**src/rtl/cheat_patch_engine.sv**
```systemverilog
// Multi-slot cheat substitution engine between the console cartridge bus and the ROM.
// Debounced address -> ROM fetch -> per-slot match/compare -> substituted byte to the console.
module cheat_patch_engine #(
    parameter int NUM_SLOTS  = 8,
    parameter int ADDR_WIDTH = 13,
    parameter int DATA_WIDTH = 8,
    parameter int DEBOUNCE   = 2,
    parameter logic [ADDR_WIDTH-1:0] RESET_VECTOR = 13'h1FFC,
    localparam int SLOT_W = (NUM_SLOTS > 1) ? $clog2(NUM_SLOTS) : 1
) (
    input  logic                  CLOCK_50,
    input  logic                  RESET_N,
    input  logic [ADDR_WIDTH-1:0] CONSOLE_ADDR,
    input  logic [DATA_WIDTH-1:0] CART_DATA,
    output logic [ADDR_WIDTH-1:0] CART_ADDR,
    output logic [DATA_WIDTH-1:0] CONSOLE_DATA,
    output logic                  CONSOLE_DATA_OE,
    input  logic                  LOAD_VALID,
    output logic                  LOAD_READY,
    input  logic [SLOT_W-1:0]     LOAD_SLOT,
    input  logic [ADDR_WIDTH-1:0] LOAD_ADDR,
    input  logic [DATA_WIDTH-1:0] LOAD_DATA,
    input  logic [DATA_WIDTH-1:0] LOAD_COMPARE,
    input  logic                  LOAD_USE_COMPARE,
    input  logic                  LOAD_ENABLE,
    input  logic                  ARM,
    output logic                  ACTIVE,
    output logic [NUM_SLOTS-1:0]  HIT
);
    typedef enum logic [1:0] {ST_LOAD, ST_PENDING, ST_ACTIVE} state_t;
    state_t state_q, state_d;

    localparam logic [2:0] DB_MAX = 3'(DEBOUNCE);

    logic [ADDR_WIDTH-1:0] raw_q, addr_q;
    logic [2:0]            cnt_q, cnt_d;
    logic                  addr_same, accept, acc_q;

    logic [ADDR_WIDTH-1:0] slot_addr_q [NUM_SLOTS];
    logic [DATA_WIDTH-1:0] slot_data_q [NUM_SLOTS];
    logic [DATA_WIDTH-1:0] slot_cmp_q  [NUM_SLOTS];
    logic                  slot_use_q  [NUM_SLOTS];
    logic                  slot_en_q   [NUM_SLOTS];
    logic [DATA_WIDTH-1:0] win_data    [NUM_SLOTS];

    logic [NUM_SLOTS-1:0]  addr_hit, full_hit, win;
    logic [NUM_SLOTS-1:0]  amatch1_q, amatch2_q, hit_q;
    logic [ADDR_WIDTH-1:0] cart_addr_q;
    logic [DATA_WIDTH-1:0] data_q, console_data_q, console_data_d, sub_data;
    logic                  live1_q, live2_q, msb2_q, oe_q, load_fire;

    // Debounce: an address is accepted once it has been seen on DEBOUNCE+1 consecutive edges.
    always_comb begin
        addr_same = (CONSOLE_ADDR == raw_q);
        accept    = addr_same && (cnt_q == DB_MAX - 3'd1);
        cnt_d     = 3'd0;
        if (addr_same) begin
            cnt_d = (cnt_q == DB_MAX) ? cnt_q : cnt_q + 3'd1;
        end
    end

    always_ff @(posedge CLOCK_50 or negedge RESET_N) begin
        if (!RESET_N) begin
            raw_q  <= '0;
            cnt_q  <= '0;
            addr_q <= '0;
            acc_q  <= 1'b0;
        end else begin
            raw_q <= CONSOLE_ADDR;
            cnt_q <= cnt_d;
            acc_q <= accept;
            if (accept) begin
                addr_q <= raw_q;
            end
        end
    end

    assign load_fire = LOAD_VALID && LOAD_READY;

    genvar gi;
    generate
        for (gi = 0; gi < NUM_SLOTS; gi++) begin : g_slot
            logic wr;
            assign wr = load_fire && (LOAD_SLOT == SLOT_W'(gi));

            always_ff @(posedge CLOCK_50 or negedge RESET_N) begin
                if (!RESET_N) begin
                    slot_addr_q[gi] <= '0;
                    slot_data_q[gi] <= '0;
                    slot_cmp_q[gi]  <= '0;
                    slot_use_q[gi]  <= 1'b0;
                    slot_en_q[gi]   <= 1'b0;
                end else if (wr) begin
                    slot_addr_q[gi] <= LOAD_ADDR;
                    slot_data_q[gi] <= LOAD_DATA;
                    slot_cmp_q[gi]  <= LOAD_COMPARE;
                    slot_use_q[gi]  <= LOAD_USE_COMPARE;
                    slot_en_q[gi]   <= LOAD_ENABLE;
                end
            end

            // Address 0 marks an unused slot, so it never matches.
            assign addr_hit[gi] = slot_en_q[gi] && (slot_addr_q[gi] != '0) &&
                                  (slot_addr_q[gi] == addr_q);
            assign full_hit[gi] = amatch2_q[gi] && (!slot_use_q[gi] || (data_q == slot_cmp_q[gi]));
            assign win_data[gi] = win[gi] ? slot_data_q[gi] : '0;
        end
    endgenerate

    // Isolate the lowest set bit: lowest-index slot wins.
    assign win = full_hit & (~full_hit + NUM_SLOTS'(1));

    always_comb begin
        sub_data = '0;
        for (int i = 0; i < NUM_SLOTS; i++) begin
            sub_data = sub_data | win_data[i];
        end
        console_data_d = (live2_q && (|win)) ? sub_data : data_q;
    end

    always_ff @(posedge CLOCK_50 or negedge RESET_N) begin
        if (!RESET_N) begin
            state_q <= ST_LOAD;
        end else begin
            state_q <= state_d;
        end
    end

    // Arming completes only on a fresh acceptance of the reset vector.
    always_comb begin
        state_d = state_q;
        case (state_q)
            ST_LOAD:    if (ARM) state_d = ST_PENDING;
            ST_PENDING: if (acc_q && (addr_q == RESET_VECTOR)) state_d = ST_ACTIVE;
            default:    state_d = state_q;
        endcase
    end

    always_comb begin
        LOAD_READY = (state_q == ST_LOAD);
        ACTIVE     = (state_q == ST_ACTIVE);
    end

    // live1/live2 carry "accepted while ACTIVE" alongside each address, so the
    // reset-vector fetch that arms the engine is itself never substituted.
    always_ff @(posedge CLOCK_50 or negedge RESET_N) begin
        if (!RESET_N) begin
            cart_addr_q    <= '0;
            amatch1_q      <= '0;
            live1_q        <= 1'b0;
            data_q         <= '0;
            amatch2_q      <= '0;
            msb2_q         <= 1'b0;
            live2_q        <= 1'b0;
            console_data_q <= '0;
            oe_q           <= 1'b0;
            hit_q          <= '0;
        end else begin
            cart_addr_q    <= addr_q;
            amatch1_q      <= addr_hit;
            live1_q        <= (state_q == ST_ACTIVE);
            data_q         <= CART_DATA;
            amatch2_q      <= amatch1_q;
            msb2_q         <= cart_addr_q[ADDR_WIDTH-1];
            live2_q        <= live1_q;
            console_data_q <= console_data_d;
            oe_q           <= (state_q != ST_LOAD) && msb2_q;
            hit_q          <= hit_q | (live2_q ? win : '0);
        end
    end

    assign CART_ADDR       = cart_addr_q;
    assign CONSOLE_DATA    = console_data_q;
    assign CONSOLE_DATA_OE = oe_q;
    assign HIT             = hit_q;

endmodule

```
**config.mk**
```make
export PLATFORM = asap7
export DESIGN_NAME = cheat_patch_engine
export DESIGN_NICKNAME = d
export VERILOG_FILES = /design/src/rtl/cheat_patch_engine.sv
export SDC_FILE = /design/constraint.sdc
export NUM_CORES = 1
export LEC_CHECK = 0
export BUFFER_PORTS_ARGS = -buffer_cell BUFx2_ASAP7_75t_R
export CORE_MARGIN = 1
export CORE_UTILIZATION = 40
export CORNER = BC
export DETAILED_ROUTE_END_ITERATION = 10
export SYNTH_ARGS = -nofsm -noshare
export SYNTH_HDL_FRONTEND = slang
export SYNTH_SLANG_ARGS = --single-unit
```
**constraint.sdc**
```tcl
# times in ps, capacitances in fF
create_clock -name CLOCK_50 -period 300 [get_ports CLOCK_50]
set_input_delay 60 -clock CLOCK_50 [delete_from_list [all_inputs] [get_ports CLOCK_50]]
set_output_delay 60 -clock CLOCK_50 [all_outputs]
set_load 2 [all_outputs]
```
; ---- Word-level counts from Yosys, hierarchy flattened
; Index checks and enable logic that the tools add are counted.
[totals]
inputBits = 59
elab_cells = 181
reg_bits = 337
out_inout_bits = 32
[classes]
bitwise = 10
n_eq_ne = 32
mux = 15
n_addsub = 2
reduce_logical = 67
[op_table]
columns = operator, n
row1 = $eq 13x13->1, 9
row2 = $reduce_bool 13->1, 8
row3 = $mux 8, 10
row4 = $eq 8x8->1, 8
row5 = $or 8x8->8, 8
row6 = $logic_and 1x1->1, 37
row7 = $eq 13x13->1 const B, 1
row8 = $eq 3x3->1 const B, 4
row9 = $eq 3x2->1 const B, 3
row10 = $add 8x1->8 const B, 1
row11 = $and 8x8->8, 1
row12 = $logic_not 1->1, 8
row13 = $logic_or 1x1->1, 8
row14 = $not 8->8, 1
row15 = $reduce_or 8->1, 1
row16 = $eq 3x1->1 const B, 2
row17 = $mux 3, 2
row18 = $mux 2, 2
row19 = $ne 2x2->1 const B, 2
row20 = $pmux 2 s2, 1
row21 = $reduce_bool 2->1, 2
row22 = $add 3x1->3 const B, 1
row23 = $logic_not 3->1, 1
row24 = $reduce_and 3->1, 1
row25 = other kinds (4), 4

; ---- Depth between registers and ports, before layout
; Gate-level depths: netlist of the first run.
[depth]
depth_word = 15
ltp_mapped = 10

; ---- Worst setup path before layout of the first run
; OpenSTA, ideal clock, no wires.
[synth_timing]
path_type = in2reg
start = input port CONSOLE_ADDR[12]
end = register addr_q[1]
t_required_ps = 285.3
path_slack_ps = 44.1
n_path_buf = 2
stages = 8
setup_time_ps = 14.7
t_arrival_ps = 241.2
path_cell_list = XOR2x2 AND4x1 AND4x1 AND4x1 AND4x1 BUFx3 BUFx2 OA21x2
[synth_via]
elab_chain_cells = 2
[synth_lines]
columns = item, line_no
row1 = start: declaration, 13  ; input logic [ADDR_WIDTH-1:0] CONSOLE_ADDR,
row2 = $eq 13x13->1, 54  ; addr_same = (CONSOLE_ADDR == raw_q);
row3 = $logic_and 1x1->1, 55  ; accept = addr_same && (cnt_q == DB_MAX - 3'd1);
row4 = end signal: assignment, 73  ; addr_q <= raw_q;
row5 = end: declaration, 35  ; logic [ADDR_WIDTH-1:0] raw_q, addr_q;
; Every way passes these cells.
; A chain may end at the register's enable or synchronous reset.

; ---- Worst setup path after layout of the first run
[layout_timing]
start = register data_q[0]
end = register console_data_q[5] (netlist: CONSOLE_DATA[5])
[layout_via]
elab_chain_cells = 15
[layout_lines]
columns = item, line_no
row1 = start: declaration, 49  ; logic [DATA_WIDTH-1:0] data_q, console_data_q, console_data_d, sub_data;
row2 = start signal: assignment, 151  ; data_q <= '0;
row3 = start signal: assignment, 162  ; data_q <= CART_DATA;
row4 = $eq 8x8->1, 105  ; assign full_hit[gi] = amatch2_q[gi] && (!slot_use_q[gi] || (data_q == slot_cmp_q[gi]));
row5 = $logic_or 1x1->1, 105
row6 = $logic_and 1x1->1, 105
row7 = $not 8->8, 111  ; assign win = full_hit & (~full_hit + NUM_SLOTS'(1));
row8 = $add 8x1->8, 111
row9 = $and 8x8->8 (*), 111
row10 = $mux 8, 106  ; assign win_data[gi] = win[gi] ? slot_data_q[gi] : '0;
row11 = $or 8x8->8 (7 in a row), 116  ; sub_data = sub_data | win_data[i];
row12 = $mux 8 (*), 118  ; console_data_d = (live2_q && (|win)) ? sub_data : data_q;
row13 = net console_data_d[5], 49
row14 = end signal: assignment, 166  ; console_data_q <= console_data_d;
row15 = end: declaration, 49
; The timed path passes the listed nets; every way through them passes the cells marked *.

==> results of run 1 <==
-- power breakdown --
part           leakage [nW]  internal, mW  switching [mW]
clock network          7.13         0.650           0.601
registers              41.2          1.47          0.0835
logic                   102         0.216           0.203
-- state kept, by name, summed over array words and instances, names as in the netlist, 13 cells and up --
signal       flops
slot_addr_q    104
slot_cmp_q      64
slot_data_q     64
CART_ADDR       13
addr_q          13
raw_q           13
-- Yosys cell counts (all sizes together) (2+ instances only) --
library cell and n:
OA211 10, AO21 274, OAI22 7, NOR2 253, AO22 3, INV 163
OAI21 3, AO221 12, AND5 14, AO222 5, XNOR2 65, OA22 8
NAND2 20, AOI22 2, BUF 88, OA21 22, DFFASRHQN 337, AND3 20
AND2 13, AO32 15, OR4 33, AOI21 4, OA31 8, AND4 52
XOR2 88, OR5 7, OR3 6
-- final cells by class --
cell class                 count  area (um2)
clock buffer                  27        6.91
clock inverter                 5       0.656
fill                        2887         319
inverter                     163        7.13
multi-input combinational    945         101
sequential                   337         128
tap                          180        5.25
tie                          337        14.7
timing repair buffer         184        15.4
-- final timing paths --
| kind | to | startpoint | slack (ps) |
|---|---|---|---|
| worst max-delay path | CONSOLE_DATA[5] | data_q[0] | 16 |
| worst min-delay path | data_q[0] | CART_DATA[0] | 5 |
| worst max register to register | CONSOLE_DATA[5] | data_q[0] | 16 |
| worst min register to register | amatch2_q[7] | amatch1_q[7] | 30 |
| max in group asynchronous | slot_addr_q[85] | RESET_N | 175 |
| min in group asynchronous | slot_addr_q[77] | RESET_N | 9 |
-- layer usage --
metal  GRT usage (%)  routed length [um]
M2              23.6                2200
M5              1.62                 132
M3              19.0                2740
M7                 0                   0
M6                 0                   0
M4              1.42                 456
-- worst max-delay path, delay by kind of cell (launching register included) --
kind	cells	cell delay [ps]
AND/OR/NAND/NOR	3	71
XOR/XNOR	1	32
flip-flops	1	71
AO/OA/AOI/OAI	3	90
-- logic make-up after synthesis --
logic type,count (synthesis)
other,1
buffers and inverters,251
flip-flops,337
XOR/XNOR,153
AO/OA/AOI/OAI,374
AND/OR/NAND/NOR,418
-- timing repair --
action | in CTS | in global routing
setup buffers | 0 | 0
gates resized for setup | 0 | 0
endpoints found under the hold margin | 38 | 0
hold buffers | 42 | 0
-- stage by stage --
step	cell area (um2)	worst slack, ps	util (%)	hold slack [ps]	cells
6_report	279	16.1	46.6	5.24	2178
3_5_place_dp	268	22.7	44.9	31.4	2104
3_3_place_gp	268	26.0	44.9	31.0	2104
4_1_cts	279	18.1	46.6	1.82	2178
2_1_floorplan	258	44.1	-	30.8	1870
5_1_grt	279	9.93	46.6	1.19	2178
==> flow_summary.json, run 1 <==
{
  "outcome": "completed",
  "clk_latency_ps": 69,
  "synth_area_leaders": "DFFASRHQNx1, AO21x1, NOR2x1, XOR2x2, XNOR2x2",
  "synth_comb_area_leader": "simple AND/OR/NAND/NOR gates",
  "diodes": 0,
  "drv_cap": 0,
  "clock-root-buffer": "BUFx8",
  "period_minus_slack_ps": 284,
  "dp_hpwl_um": 3850,
  "synthArstFlopShare_pct": 100,
  "ys_types": 37,
  "synth_compound_area_share_pct": 15.4,
  "cp-start-kind": "flop",
  "clk_pin_slew_ps": 14,
  "synth-seq-cells": 337,
  "whs_path_depth": 2,
  "yosysSeqAreaShare_pct": 52.6,
  "viasPerCell": 7.28,
  "drt_pass1_iterations": 4,
  "setup_tns_ps": 0,
  "worstPathArrival_ps": 335,
  "vias": 15800,
  "fp.dieW_um": 26.6,
  "rows": 90,
  "setup_viol": 0,
  "ant_nets": 0,
  "wl_per_cell_um": 2.54,
  "synth-adder-area-share_pct": 0,
  "grt_max_degree": 99,
  "final_cell_mix": "DFFASRHQNx1, TIEHIx1, AO21x1",
  "ir_drop_mv": 4.62,
  "routed_wl_um": 5530,
  "cts_buffers": 19,
  "ctsHtreeMaxLevel": 1,
  "die-area_um2": 710,
  "worstSetupPathType": "flop to flop",
  "drt-initial-drc-count": 558,
  "slew_headroom_pct": 26.4,
  "grt_pass1_wl_um": 8340,
  "cts_tree": "done",
  "cp_max_fo": 10,
  "drive_above_1_share_pct": 21.8,
  "track_usage_pct": 9.34,
  "syn_area_um2": 243,
  "path_cells": "XNOR2x2 > AND4x1 > AO21x2 > AO222x2 > OR4x1 > NAND2x2 > OA31x2",
  "ys_warn_count": 1,
  "final_max_slew_viol_count": 0,
  "cpPeakStageDelay_ps": 71,
  "grt-ovfl-total": 0,
  "cp-end-kind": "flop",
  "drc": 0,
  "power.total_mw": 3.22,
  "synth-xor-area-share_pct": 10.2,
  "grt_pass1_vias": 14200,
  "io_pins": 91,
  "area_growth_pct": 14.7,
  "syn_avg_cell_area_um2": 0.158,
  "clockBufferDepth": 3,
  "ys.flop_type": "DFFASRHQNx1",
  "fp.dieH_um": 26.6,
  "coreArea_um2": 597,
  "yosys.area.top_type": "DFFASRHQNx1",
  "fmax_ghz": 3.52,
  "cp.required_ps": 351,
  "nNetsFinal": 2046,
  "worst_pin_slew_ps": 236,
  "power.density_nw_per_um2": 11600,
  "portBuffers": 90,
  "cpMaxStageDelayCell": "DFFASRHQNx1",
  "p_leak_nw": 150,
  "start_util_pct": 40.7,
  "fin_crit_sh_pct": 94.6,
  "hp-class": "input port to flop",
  "finalHoldViolCount": 0,
  "rsz0062_at_grt": "false",
  "netlist.area_leader.share_pct": 52.6,
  "synth_cells": 1534,
  "place_congestion": 0.589,
  "synthSimpleGateAreaFrac_pct": 15.9,
  "skew_ps": 7.39,
  "clock-sinks": 337,
  "r2r_cells": 7
}
Note: power is estimated with default switching activity, not from simulation.
==> run 2, diff against run 1 <==
--- a/config.mk
+++ b/config.mk
@@ -5,11 +5,12 @@
 export SDC_FILE = /design/constraint.sdc
 export NUM_CORES = 1
 export LEC_CHECK = 0
-export BUFFER_PORTS_ARGS = -buffer_cell BUFx2_ASAP7_75t_R
 export CORE_MARGIN = 1
 export CORE_UTILIZATION = 40
 export CORNER = BC
 export DETAILED_ROUTE_END_ITERATION = 10
+export DONT_BUFFER_PORTS = 1
+export HOLD_SLACK_MARGIN = 15.0
 export SYNTH_ARGS = -nofsm -noshare
 export SYNTH_HDL_FRONTEND = slang
 export SYNTH_SLANG_ARGS = --single-unit
==> constraint.sdc (replaced) <==
# times in ps, capacitances in fF
create_clock -name CLOCK_50 -period 290 [get_ports CLOCK_50]
set_input_delay 58 -clock CLOCK_50 [delete_from_list [all_inputs] [get_ports CLOCK_50]]
set_output_delay 58 -clock CLOCK_50 [all_outputs]
set_load 2 [all_outputs]
==> flow_summary.json, run 2 (synthesis results as in run 1) <==
{
  "outcome": "finished, violations left",
  "violations": "max-slew violations",
  "cts_tree": "done",
  "coreArea_um2": 597,
  "worstPathArrival_ps": 332,
  "drc": 0,
  "seq_area_um2": 128,
  "dp_hpwl_um": 3760,
  "vias": 16100,
  "largest-register": "slot_addr_q",
  "ant_nets": 0,
  "drt-initial-drc-count": 380,
  "ctsHtreeMaxLevel": 1,
  "p_leak_nw": 151,
  "die-area_um2": 710,
  "pre_cts_ws_ps": 17.3,
  "drt_pass1_iterations": 4,
  "track_usage_pct": 9.49,
  "io_pins": 91,
  "timing.final.ws_setup_ps": 8.64,
  "multi_input_area_um2": 101,
  "nFillCells": 2936,
  "reg.largest.list": "slot_addr_q: 104 flops, slot_cmp_q: 64 flops, slot_data_q: 64 flops",
  "setup_tns_ps": 0,
  "dr_wl_m3_um": 2860,
  "drive_above_1_share_pct": 22.8,
  "grt-ovfl-total": 0,
  "cp-start-kind": "flop",
  "cp.required_ps": 340,
  "period_minus_slack_ps": 281,
  "final_cell_mix": "DFFASRHQNx1, TIEHIx1, AO21x1",
  "power.density_nw_per_um2": 12000,
  "drv_cap": 0,
  "fmax_ghz": 3.55,
  "final_max_slew_viol_count": 240,
  "viasPerCell": 7.31,
  "worst_pin_slew_ps": 555,
  "m2_length_um": 2200,
  "start_util_pct": 40.7,
  "clockBufferDepth": 3,
  "hp-class": "input port to async pin",
  "place_congestion": 0.584,
  "slew_headroom_pct": -73.3,
  "clk_latency_ps": 68,
  "fp.dieW_um": 26.6,
  "cpMaxStageDelayCell": "DFFASRHQNx1",
  "area_growth_pct": 15.4,
  "setup_viol": 0,
  "cpPeakStageDelay_ps": 68,
  "m4_length_um": 505,
  "clk_pin_slew_ps": 13,
  "cts_buffers": 19,
  "clock-sinks": 337,
  "diodes": 0,
  "cp-end-kind": "flop",
  "clock-root-buffer": "BUFx8",
  "grt_pass1_wl_um": 8480,
  "fin_crit_sh_pct": 97.0,
  "nNetsFinal": 2070,
  "wl_per_cell_um": 2.58,
  "fp.dieH_um": 26.6,
  "largest_reg_flops": 104,
  "worstSetupPathType": "flop to flop",
  "ir_drop_mv": 4.95,
  "routed_wl_um": 5680,
  "cp_max_fo": 10,
  "path_cells": "XNOR2x2 > AND4x1 > AO21x2 > AO222x2 > OR4x1 > NAND2x2 > OA31x2",
  "grt_max_degree": 210,
  "portBuffers": 0,
  "rsz0062_at_grt": "false",
  "post-cts-setup-buffer-count": 0,
  "skew_ps": 6.83,
  "rows": 90,
  "grt_pass1_vias": 14200,
  "finalHoldViolCount": 0
}
==> run 2: changes by cell type in the layout (fill, tap and decap cells not counted), sizes merged <==
cell | previous run | this run
INV | 167 | 170
CKINVDC | 1 | 2
BUF | 211 | 232
==> run 2: power by group <==
| part | leakage, nW | switching, mW | internal [mW] |
|---|---|---|---|
| clock | 7.18 | 0.636 | 0.658 |
| sequential | 41.2 | 0.0871 | 1.53 |
| combinational | 103 | 0.211 | 0.234 |
==> run 2: repair_timing <==
item,CTS,global route
hold buffers,162,0
hold endpoints to repair,398,0
endpoints found under the setup margin,0,0
==> run 2: cell type report <==
| cell class | count | share of cell area, % |
|---|---|---|
| Clock buffer | 24 | 2.35 |
| Clock inverter | 9 | 0.458 |
| Inverter | 163 | 2.54 |
| Multi-Input combinational cell | 945 | 35.9 |
| Sequential cell | 337 | 45.6 |
| Tap cell | 180 | 1.87 |
| Tie cell | 337 | 5.26 |
| Timing Repair Buffer | 208 | 6.04 |
==> run 2: path summary, 6_finish.rpt <==
check                           cells past startpoint         start         endpoint  slack, ps
worst min register to register                      1  amatch1_q[7]     amatch2_q[7]         27
worst min-delay path                                2       RESET_N    slot_cmp_q[0]         14
worst max register to register                      7     data_q[3]  CONSOLE_DATA[5]          9
min in group CLOCK_50                               2  LOAD_ADDR[0]  slot_addr_q[78]         18
max in group asynchronous                           2       RESET_N  slot_data_q[44]        113
worst max-delay path                                7     data_q[3]  CONSOLE_DATA[5]          9
==> run 2: metal layers <==
metal  vias to the layer above  track usage, %  share of wire (%)
M7                           -               0                  0
M1                        5704               -                  -
M4                         113            1.53                8.9
M5                           0            1.47                2.0
M3                         965            20.0                 50
M2                        9324            23.3                 39
M6                           0               0                  0
==> run 2: metrics by stage <==
stage               area [um2]  utilization [%]  hold slack (ps)  power [mW]  cells
finish                     280             47.0             13.6        3.36   2203
global route               280             47.0             15.4        3.44   2203
CTS                        280             47.0             15.0        3.36   2203
detailed placement         261             43.6             31.3        2.00   2008
global placement           261             43.6             31.1        1.99   2008
floorplan                  258                -             30.8        1.94   1870
==> run 2: critical path, delay by kind of cell, from the launching register on <==
| kind | cells | cell delay (ps) |
|---|---|---|
| AO/OA/AOI/OAI | 3 | 91 |
| XOR/XNOR | 1 | 32 |
| AND/OR/NAND/NOR | 3 | 69 |
| flip-flops | 1 | 68 |
==> run 3, diff against run 2 <==
--- a/config.mk
+++ b/config.mk
@@ -10,6 +10,7 @@
 export CORNER = BC
 export DETAILED_ROUTE_END_ITERATION = 10
 export DONT_BUFFER_PORTS = 1
+export GPL_TIMING_DRIVEN = 0
 export HOLD_SLACK_MARGIN = 15.0
 export SYNTH_ARGS = -nofsm -noshare
 export SYNTH_HDL_FRONTEND = slang
==> flow_summary.json, run 3 (synthesis results as in run 1) <==
{
  "cp-end-kind": "flop",
  "place_congestion": 0.580,
  "grt_max_degree": 255,
  "power.density_nw_per_um2": 11700,
  "worstSetupPathType": "flop to flop",
  "vias": 16800,
  "diodes": 0,
  "io_pins": 91,
  "drv_cap": 0,
  "final_max_slew_viol_count": 0,
  "cpMaxStageDelayCell": "DFFASRHQNx1",
  "path_common_cell": "BUFx6f",
  "path_buf_inv": 2,
  "period_minus_slack_ps": 284,
  "clockBufferDepth": 3,
  "cp.required_ps": 342,
  "drt_pass1_iterations": 4,
  "ctsHtreeMaxLevel": 1,
  "dp_hpwl_um": 4090,
  "drive_above_1_share_pct": 24.6,
  "skew_ps": 7.50,
  "grt_pass1_vias": 14800,
  "die-area_um2": 710,
  "largest-register": "slot_addr_q",
  "cp-start-kind": "flop",
  "clk_latency_ps": 70,
  "rows": 90,
  "cp_max_fo": 10,
  "portBuffers": 0,
  "utilization_pct": 47.6,
  "worstPathArrival_ps": 336,
  "coreArea_um2": 597,
  "worst_pin_slew_ps": 313,
  "final_cell_mix": "DFFASRHQNx1, TIEHIx1, AO21x1",
  "ir_drop_mv": 4.77,
  "drc": 0,
  "rsz0062_at_grt": "false",
  "start_util_pct": 40.7,
  "clock-root-buffer": "BUFx8",
  "nNetsFinal": 2124,
  "outcome": "completed",
  "slew_headroom_pct": 2.20,
  "cts_tree": "done",
  "largest_reg_flops": 104,
  "crit_cells": 9,
  "clock-sinks": 337,
  "hp-class": "input port to flop",
  "cpPeakStageDelay_ps": 43,
  "r2r_cells": 9,
  "whs_path_depth": 2,
  "fmax_ghz": 3.52,
  "p_leak_nw": 154,
  "track_usage_pct": 10.3,
  "wl_per_cell_um": 2.72,
  "fin_crit_sh_pct": 97.9,
  "fp.dieH_um": 26.6,
  "cts_buffers": 19,
  "fp.dieW_um": 26.6,
  "fin_cells": 2256,
  "grt_pass1_wl_um": 8960,
  "setup_tns_ps": 0,
  "dp.cells": 2051,
  "grt-ovfl-total": 0,
  "area_growth_pct": 16.9,
  "routed_wl_um": 6140,
  "reg.largest.list": "slot_addr_q: 104 flops, slot_cmp_q: 64 flops, slot_data_q: 64 flops",
  "holdWs_ps": 17.3,
  "crit_family": "compound AO/OA/AOI/OAI gates",
  "viasPerCell": 7.43,
  "ant_nets": 0,
  "setup_viol": 0,
  "finalHoldViolCount": 0,
  "path_cells": "BUFx6f > XNOR2x1 > AND4x1 > AOI21x1 > OA222x2 > BUFx6f > AND4x2 > AO32x1 > OA31x2",
  "clk_pin_slew_ps": 15,
  "drt-initial-drc-count": 498
}
run 3: per-stage QoR:
step	area [um2]	setup WS (ps)	total power [mW]
global placement	263	8.43	1.98
finish	284	6.11	3.33
detailed placement	263	8.82	2.00
floorplan	258	36.1	1.94
CTS	283	3.87	3.34
global route	284	1.20	3.42
run 3: metal layers:
metal,vias to the layer above,GRT usage (%),routed length (um)
M6,0,0,0
M3,1093,21.9,3140
M5,0,1.67,132
M7,-,0,0
M1,5810,-,-
M2,9745,24.6,2260
M4,106,1.73,610
run 3: worst register-to-register path, stage by stage (launching register included):
cell and delay, ps:
DFFASRHQNx1 43, BUFx6f 20, XNOR2x1 21, AND4x1 18, AOI21x1 29, OA222x2 33, BUFx6f 15, AND4x2 38
AO32x1 30, OA31x2 20
run 3: cell type report:
class / instances / area [um2]
tie cells: 337 / 14.7
fillers: 2976 / 313
multi-input cells: 945 / 101
repair buffers: 174 / 13.9
well taps: 180 / 5.25
inverters: 163 / 7.13
plain buffers: 88 / 7.39
flip-flops and latches: 337 / 128
clock buffers: 26 / 6.68
clock inverters: 6 / 0.481
run 3: what timing repair did:
item | in CTS | in global routing
hold buffers | 166 | 3
endpoints found under the setup margin | 0 | 8
endpoints found under the hold margin | 353 | 7
setup buffers | 0 | 2
run 3: report_power, final:
part / switching, mW / leakage (nW) / internal, mW
clock network: 0.615 / 6.87 / 0.648
logic: 0.216 / 106 / 0.243
registers: 0.0861 / 41.2 / 1.52
total: 0.917 / 154 / 2.41
run 3: final timing paths:
path	from	endpoint	slack (ps)
setup reg to reg	data_q[2]	CONSOLE_DATA[6]	6
setup / recovery	data_q[2]	CONSOLE_DATA[6]	6
hold / removal	LOAD_ADDR[6]	slot_addr_q[45]	17
hold reg to reg	amatch1_q[0]	amatch2_q[0]	27
min in group asynchronous	RESET_N	CART_ADDR[12]	18
max in group asynchronous	RESET_N	HIT[5]	119
